<file path="src/rtl/vga_stream_sequencer.sv">
// vga_stream_sequencer: pixel address / SOP / EOP generator for the VGA
// filter stream, with frame-boundary commit of filter configuration.
//
// Ports:
//   clk, reset         clock, async active-low reset
//   mode_btn           raw button; each rising edge advances pending mode
//   mic_en_in          raw mic-enable switch, sampled at commit
//   pitch_in/valid     pitch estimate feeding the hysteretic band tracker
//   vga_ready          downstream ready; consume = STREAM & vga_ready
//   rd_addr, rd_en     pixel read address and read strobe
//   start_p, end_p     first / last pixel markers (0 outside STREAM)
//   filter_mode,mic_en committed configuration, updated after last pixel
//   pitch, pitch_band  committed pitch and band
//   frame_done         one-cycle pulse following the last-pixel consume
module vga_stream_sequencer #(
    parameter int WIDTH      = 320,
    parameter int HEIGHT     = 240,
    parameter int ADDR_W     = 17,
    parameter int NUM_MODES  = 3,
    parameter int PITCH_HYST = 200
) (
    input  logic              clk,
    input  logic              reset,
    input  logic              mode_btn,
    input  logic              mic_en_in,
    input  logic [15:0]       pitch_in,
    input  logic              pitch_valid,
    input  logic              vga_ready,
    output logic [ADDR_W-1:0] rd_addr,
    output logic              rd_en,
    output logic              start_p,
    output logic              end_p,
    output logic [2:0]        filter_mode,
    output logic              mic_en,
    output logic [15:0]       pitch,
    output logic [1:0]        pitch_band,
    output logic              frame_done
);

    localparam int              TOTAL    = WIDTH * HEIGHT;
    localparam logic [ADDR_W-1:0] LAST   = ADDR_W'(TOTAL - 1);
    localparam logic [2:0]      MODE_MAX = 3'(NUM_MODES - 1);
    localparam logic [16:0]     HYST     = 17'(PITCH_HYST);
    localparam logic [16:0]     TH1      = 17'd3000;
    localparam logic [16:0]     TH2      = 17'd5000;
    localparam logic [16:0]     TH3      = 17'd8000;

    typedef enum logic {
        S_IDLE,
        S_STREAM
    } state_t;

    state_t             r_state;
    state_t             w_next;
    logic               w_stream;
    logic               w_consume;
    logic               w_commit;

    logic [ADDR_W-1:0]  r_idx;
    logic [1:0]         r_btn_sync;
    logic               r_btn_q;
    logic [1:0]         r_mic_sync;
    logic               w_btn_rise;
    logic [2:0]         r_pend;
    logic [2:0]         w_pend_next;

    logic [15:0]        r_cand_pitch;
    logic [1:0]         r_cand_band;
    logic [16:0]        w_p17;
    logic [1:0]         w_band;
    logic               w_lo_ok;
    logic               w_hi_ok;
    logic               w_accept;

    logic [2:0]         r_mode;
    logic               r_mic;
    logic [15:0]        r_pitch;
    logic [1:0]         r_band;
    logic               r_frame_done;

    always_ff @(posedge clk or negedge reset) begin
        if (!reset) r_state <= S_IDLE;
        else        r_state <= w_next;
    end

    // IDLE lasts exactly one cycle after reset release.
    always_comb begin
        w_next   = r_state;
        w_stream = 1'b0;
        unique case (r_state)
            S_IDLE:   w_next = S_STREAM;
            S_STREAM: begin
                w_next   = S_STREAM;
                w_stream = 1'b1;
            end
        endcase
    end

    assign w_consume = w_stream & vga_ready;
    assign w_commit  = w_consume & (r_idx == LAST);

    assign rd_addr = r_idx;
    assign rd_en   = w_consume;
    assign start_p = w_stream & (r_idx == '0);
    assign end_p   = w_stream & (r_idx == LAST);

    // Edge on the commit cycle must be included in the committed mode,
    // so the commit takes the post-increment value.
    assign w_btn_rise = r_btn_sync[1] & ~r_btn_q;
    always_comb begin
        w_pend_next = r_pend;
        if (w_btn_rise)
            w_pend_next = (r_pend >= MODE_MAX) ? 3'd0 : r_pend + 3'd1;
    end

    // Band thresholds are inclusive on the upper side; a band change
    // needs the sample to sit HYST inside the new band.
    assign w_p17 = {1'b0, pitch_in};
    always_comb begin
        if (w_p17 <= TH1)      w_band = 2'd0;
        else if (w_p17 <= TH2) w_band = 2'd1;
        else if (w_p17 <= TH3) w_band = 2'd2;
        else                   w_band = 2'd3;
    end

    always_comb begin
        w_lo_ok = 1'b1;
        w_hi_ok = 1'b1;
        unique case (w_band)
            2'd0: w_hi_ok = w_p17 <= TH1 - HYST;
            2'd1: begin
                w_lo_ok = w_p17 > TH1 + HYST;
                w_hi_ok = w_p17 <= TH2 - HYST;
            end
            2'd2: begin
                w_lo_ok = w_p17 > TH2 + HYST;
                w_hi_ok = w_p17 <= TH3 - HYST;
            end
            2'd3: w_lo_ok = w_p17 > TH3 + HYST;
        endcase
    end

    assign w_accept = pitch_valid &
                      ((w_band == r_cand_band) | (w_lo_ok & w_hi_ok));

    always_ff @(posedge clk or negedge reset) begin
        if (!reset) begin
            r_idx        <= '0;
            r_btn_sync   <= '0;
            r_btn_q      <= 1'b0;
            r_mic_sync   <= '0;
            r_pend       <= '0;
            r_cand_pitch <= '0;
            r_cand_band  <= '0;
            r_mode       <= '0;
            r_mic        <= 1'b0;
            r_pitch      <= '0;
            r_band       <= '0;
            r_frame_done <= 1'b0;
        end else begin
            r_btn_sync   <= {r_btn_sync[0], mode_btn};
            r_btn_q      <= r_btn_sync[1];
            r_mic_sync   <= {r_mic_sync[0], mic_en_in};
            r_pend       <= w_pend_next;
            r_frame_done <= w_commit;
            if (w_consume)
                r_idx <= (r_idx == LAST) ? '0 : r_idx + 1'b1;
            if (w_accept) begin
                r_cand_pitch <= pitch_in;
                r_cand_band  <= w_band;
            end
            // Candidate registers feed the commit, so a same-cycle
            // sample lands in the following frame.
            if (w_commit) begin
                r_mode  <= w_pend_next;
                r_mic   <= r_mic_sync[1];
                r_pitch <= r_cand_pitch;
                r_band  <= r_cand_band;
            end
        end
    end

    assign filter_mode = r_mode;
    assign mic_en      = r_mic;
    assign pitch       = r_pitch;
    assign pitch_band  = r_band;
    assign frame_done  = r_frame_done;

endmodule

</file>
<file path="config.mk">
export PLATFORM = asap7
export DESIGN_NAME = vga_stream_sequencer
export DESIGN_NICKNAME = d
export VERILOG_FILES = /design/src/rtl/vga_stream_sequencer.sv
export SDC_FILE = /design/constraint.sdc
export NUM_CORES = 1
export LEC_CHECK = 0
export ABC_AREA = 1
export BUFFER_PORTS_ARGS = -buffer_cell BUFx2_ASAP7_75t_R
export CAP_MARGIN = 25
export CORE_ASPECT_RATIO = 0.8
export CORE_MARGIN = 1
export CORE_UTILIZATION = 45
export CORNER = BC
export CTS_BUF_LIST = BUFx4_ASAP7_75t_R
export CTS_CLUSTER_DIAMETER = 15
export DETAILED_ROUTE_END_ITERATION = 6
export PLACE_DENSITY = 0.77
export SLEW_MARGIN = 20
export SYNTH_ARGS = -nofsm -noshare
export SYNTH_HDL_FRONTEND = slang
export SYNTH_SLANG_ARGS = --single-unit
export TNS_END_PERCENT = 1
</file>
<file path="constraint.sdc">
# times in ps, capacitances in fF
create_clock -name clk -period 430 [get_ports clk]
set_input_delay 86 -clock clk [delete_from_list [all_inputs] [get_ports clk]]
set_output_delay 86 -clock clk [all_outputs]
set_load 2 [all_outputs]
</file>
==> results.tsv, run 1 <==
stage	metric	value	unit
logic_synthesis	largest cells by area after synthesis	DFFASRHQNx1 40%, NAND2x1 14%, NOR2x1 8.8%	
power	Leak	37.7	nW
global_routing	first-pass GRT wire length	1.91	mm
clocking	Post-CTS Resized	0	
global_routing	total track usage	7.50	%
timing	Final Hold Fails	0	
power	Comb power frac	31.5	%
logic_synthesis	area leader, netlist	DFFASRHQNx1	
clocking	Setup Buffers After CTS	0	
critical_path	Critical Path AT	236	ps
critical_path	Critical-path top delay cell	DFFASRHQNx1	
clocking	CTS tree	done	
critical_path	CP endpoint kind	output port	
logic_synthesis	Ys Warns	1	
flow_run	Max Cap Viol	0	
routing	routed length per instance	1.60	um
place	GP Congestion	0.549	
global_routing	vias in the first global route	4122	
clocking	H-tree Lvls	3	
logic_synthesis	Synth async-reset ratio	100	%
die	die width	15.3	um
logic_synthesis	#FFs+latches synth	67	
logic_synthesis	synthesized cell area	63.3	sq um
timing	post-layout minimum cycle time	322	ps
timing	Worst Skew	2.76	ps
timing	Slew @ Worst Pin	120	ps
power	power per cell area	7590	nW/um^2
logic_synthesis	Distinct cells, synth	30	
power	P_int	0.339	mW
cells_and_area	area of the multi-input gates	31.6	sq um
timing	RSZ-0062 raised after global routing	false	
timing	Max Slew Vio Count	0	
die	Core Area	139	sq um
critical_path	CP max FO	23	
critical_path	Req. time, crit path	344	ps
timing	final worst slack	108	ps
cells_and_area	register area	25.4	sq um
timing	Slew HR	62.4	%
routing	Total Routed Length	1.15	mm
critical_path	CP max stage delay	56	ps
die	I/O Pins	65	
critical_path	crit start category	flip-flop	
clocking	Clock transition at path regs	17	ps
die	Die H	12.6	um
clocking	Num CTS Buffers	9	
routing	post-route ant nets	0	
routing	DR iter-0 viols	118	
critical_path	CP Class	flip-flop to output port	
cells_and_area	ratio of cells with drive above 1 in the final layout	20.0	%
timing	setup TNS	0	ps
clocking	worst-skew pair later-pin latency	46	ps
timing	Fmax	3.10	GHz
timing	period utilization	74.9	%
clocking	hold_buf cts	0	
cells_and_area	Fill cells	735	
cells_and_area	Diodes inserted	0	
cells_and_area	Area Overhead vs Synth	16.6	%
cells_and_area	post-route insts no fill	717	
cells_and_area	commonest non-fill, non-tap cell in the layout	NAND2x1	
critical_path	CP cell instances	OR4x1 -> NOR2x1 -> AND3x1 -> BUFx3 -> BUFx2	
power	Sw Ratio	39.6	%
die	die area	192	sq um
global_routing	grt total ovfl	0	
place	detailed-placement wirelength estimate	913	um
routing	DR pass1 iterations	4	
logic_synthesis	Post-Synthesis Cells	505	
run_status	status	completed	
place	Port Buf Inserts	64	
logic_synthesis	post-synthesis area per instance	0.125	sq um
power	NetSw	0.222	mW
power	clock network power share	26.8	%
hold_path	Hold Path Class	flip-flop to flip-flop	
die	Starting Density	45.5	%
logic_synthesis	Synth Flop Type	DFFASRHQNx1	
routing	DRC	0	
clocking	clk sinks	67	
die	row count	39	
power	Total Power	0.560	mW
logic_synthesis	share of the synthesized area in the top cell type	40.1	%
clocking	clock root cell	BUFx4	
global_routing	largest net degree at the start of global routing	68	
routing	DR vias/cell	6.15	
timing	final setup vio count	0	
cells_and_area	post-route cell area	73.8	sq um
cells_and_area	Nets	656	
routing	vias	4407	
place	DP Worst Slack	90.5	ps
clocking	deepest clock path buffer count	2	
cells_and_area	most frequent cells in the layout	101 x NAND2x1, 97 x INVx1, 68 x TIEHIx1	
power	Flop pwr share	41.6	%
power	Peak VDD IR	3.31	mV
logic_synthesis	sequential area share after synthesis	40.1	%
place	DP Area	71.7	sq um
place	# placed instances	699	
-- final cells by class --
class | instances | area share [%]
multi-input cells | 318 | 42.8
flip-flops and latches | 67 | 34.4
clock inverters | 7 | 0.750
tie cells | 68 | 4.03
clock buffers | 9 | 1.24
well taps | 78 | 3.08
inverters | 101 | 6.12
repair buffers | 69 | 7.54
-- cells in the mapped netlist (all sizes together) (2+ instances only) --
| master | n |
|---|---|
| AO21 | 27 |
| OA21 | 2 |
| NOR3 | 5 |
| XOR2 | 10 |
| NAND3 | 9 |
| BUF | 18 |
| AND2 | 11 |
| AND4 | 5 |
| INV | 101 |
| OR4 | 4 |
| OAI21 | 11 |
| AND3 | 32 |
| OR5 | 4 |
| DFFASRHQN | 67 |
| AOI21 | 15 |
| NAND2 | 111 |
| NOR2 | 67 |
-- cell families after synthesis --
| group | share of synthesized area (%) |
|---|---|
| simple gates | 37.8 |
| buf+inv | 9.90 |
| flops | 40.1 |
| compound gates | 9.62 |
| xor+xnor | 2.53 |
| other cells | 0.0691 |
-- power by group through the flow --
stage / logic [mW] / registers, mW / clock network [mW]
after global routing: 0.187 / 0.236 / 0.159
after global placement: 0.173 / 0.238 / 0
after floorplan: 0.141 / 0.235 / 0
final: 0.177 / 0.233 / 0.150
after CTS: 0.175 / 0.234 / 0.151
after detailed placement: 0.174 / 0.239 / 0
-- layer usage --
layer	GRT usage, %	vias to the layer above	wire length (um)
M1	-	1728	-
M2	18.0	2375	445
M3	14.1	250	535
M4	2.29	54	120
M5	2.65	0	48
M6	0	0	0
M7	0	-	0
-- registers in the layout (all words and copies together), names as in the netlist, 2 cells and up --
| register | flops |
|---|---|
| r_cand_band | 2 |
| r_mic_sync | 2 |
| r_pend | 3 |
| pitch | 16 |
| filter_mode | 3 |
| pitch_band | 2 |
| r_btn_sync | 2 |
| r_cand_pitch | 16 |
| rd_addr | 17 |
-- metrics by stage --
stage | util (%) | hold WS (ps)
after floorplan | - | 30.8
after global placement | 51.5 | 31.0
after detailed placement | 51.5 | 31.3
after CTS | 52.5 | 31.6
after global routing | 53.0 | 32.5
final | 53.0 | 31.5
-- path summary, 6_finish.rpt --
check / start / endpoint / slack (ps) / cells past startpoint
hold / removal: r_btn_sync[0] / r_btn_sync[1] / 32 / 1
setup reg to reg: rd_addr[2] / mic_en / 153 / 8
hold reg to reg: r_btn_sync[0] / r_btn_sync[1] / 32 / 1
max in group asynchronous: reset / r_cand_pitch[12] / 319 / 3
setup / recovery: rd_addr[2] / end_p / 108 / 5
min in group asynchronous: reset / rd_addr[11] / 36 / 1
-- critical path: cells and delay by family, from the launching register on --
kind / cells / cell delay (ps)
simple gates: 3 / 77
flops: 1 / 56
buf+inv: 2 / 49
Note: power is estimated with default switching activity, not from simulation.
==> run 2: changes to the inputs <==
==> constraint.sdc (replaced) <==
# times in ps, capacitances in fF
create_clock -name clk -period 300 [get_ports clk]
set_input_delay 60 -clock clk [delete_from_list [all_inputs] [get_ports clk]]
set_output_delay 60 -clock clk [all_outputs]
set_load 2 [all_outputs]
==> results.tsv, run 2 (synthesized netlist as in run 1, its figures left out) <==
stage	metric	value	unit
die	I/O Pins	65	
timing	Final Hold Fails	0	
routing	DR pass1 iterations	4	
global_routing	vias in the first global route	4212	
timing	Max Slew Vio Count	0	
clocking	clock root cell	BUFx4	
flow_run	Max Cap Viol	0	
power	Total Power	0.799	mW
timing	final setup vio count	0	
cells_and_area	most frequent cells in the layout	101 x NAND2x1, 97 x INVx1, 68 x TIEHIx1	
routing	DRC	0	
place	detailed-placement wirelength estimate	949	um
clocking	clk sinks	67	
die	die width	15.3	um
clocking	worst-skew pair later-pin latency	46	ps
critical_path	CP Class	flip-flop to output port	
cells_and_area	Diodes inserted	0	
critical_path	CP endpoint kind	output port	
die	Core Area	139	sq um
cells_and_area	ratio of cells with drive above 1 in the final layout	21.5	%
routing	post-route ant nets	0	
timing	Slew @ Worst Pin	89.1	ps
run_status	status	completed	
power	power per cell area	10700	nW/um^2
timing	Min Hold Slack	12.3	ps
clocking	Setup Buffers After CTS	0	
critical_path	crit start category	flip-flop	
routing	Total Routed Length	1.18	mm
power	Peak VDD IR	3.61	mV
critical_path	Critical-path top delay cell	DFFASRHQNx1	
clocking	Post-CTS Resized	0	
timing	Worst Skew	2.93	ps
place	DP Area	73.0	sq um
timing	final worst slack	16.2	ps
global_routing	grt total ovfl	0	
routing	routed length per instance	1.62	um
critical_path	Req. time, crit path	240	ps
cells_and_area	commonest non-fill, non-tap cell in the layout	NAND2x1	
timing	post-layout minimum cycle time	284	ps
timing	Fmax	3.52	GHz
global_routing	total track usage	7.89	%
timing	setup TNS	0	ps
cells_and_area	Nets	668	
cells_and_area	post-route cell area	74.7	sq um
routing	DR vias/cell	6.08	
global_routing	first-pass GRT wire length	1.98	mm
die	Starting Density	45.5	%
routing	vias	4430	
critical_path	CP max stage delay	56	ps
clocking	hold_buf cts	0	
die	row count	39	
cells_and_area	post-route insts no fill	729	
die	Die H	12.6	um
clocking	CTS tree	done	
clocking	Clock transition at path regs	16	ps
place	DP Worst Slack	5.89	ps
hold_path	Hold Path Class	input pin to flip-flop	
global_routing	largest net degree at the start of global routing	68	
clocking	H-tree Lvls	3	
critical_path	Critical Path AT	224	ps
timing	RSZ-0062 raised after global routing	false	
cells_and_area	max reg flops	17	
critical_path	CP max FO	9	
routing	DR iter-0 viols	59	
critical_path	CP cell instances	OR4x1 -> NOR2x1 -> AND3x1 -> BUFx2	
clocking	deepest clock path buffer count	2	
place	# placed instances	712	
timing	period utilization	94.6	%
power	Leak	38.5	nW
clocking	Num CTS Buffers	9	
die	die area	192	sq um
cells_and_area	Area Overhead vs Synth	18.0	%
timing	Slew HR	72.2	%
cells_and_area	Util after Layout	53.6	%
place	Port Buf Inserts	64	
place	GP Congestion	0.564	
## run 2: cell types whose count changed in the layout (fill, tap and decap cells not counted), sizes merged
cell,delta
BUF,+13
INV,-1
## run 2: layer usage
metal | track usage (%) | vias to the layer above | wire (um)
M7 | 0 | - | 0
M6 | 0 | 0 | 0
M5 | 2.97 | 0 | 51
M4 | 1.89 | 52 | 101
M3 | 15.0 | 245 | 568
M2 | 19.0 | 2381 | 458
M1 | - | 1752 | -
## run 2: cell type report
cell class | count | area [sq um]
flip-flops and latches | 67 | 25.4
multi-input cells | 318 | 31.6
tie cells | 68 | 2.97
fillers | 744 | 64.6
well taps | 78 | 2.27
inverters | 101 | 4.52
clock inverters | 6 | 0.394
repair buffers | 81 | 6.50
clock buffers | 10 | 1.02
## run 2: final timing paths
kind	endpoint	slack, ps	startpoint	cells after the start
worst max-delay path	end_p	16	rd_addr[2]	4
worst min-delay path	r_btn_sync[0]	12	mode_btn	1
worst max register to register	pitch[11]	46	rd_addr[2]	7
worst min register to register	r_btn_sync[1]	33	r_btn_sync[0]	1
max in group asynchronous	r_cand_pitch[14]	204	reset	3
min in group asynchronous	rd_addr[7]	31	reset	2
## run 2: critical path: cells and delay by family (launching register included)
| kind | cells | cell delay [ps] |
|---|---|---|
| buffers and inverters | 1 | 24 |
| flip-flops | 1 | 56 |
| AND/OR/NAND/NOR | 3 | 94 |
## run 2: report_power, final
| part | total (mW) | internal [mW] | switching, mW |
|---|---|---|---|
| Combinational | 0.258 | 0.105 | 0.153 |
| Sequential | 0.335 | 0.300 | 0.0346 |
| Clock | 0.206 | 0.0871 | 0.119 |
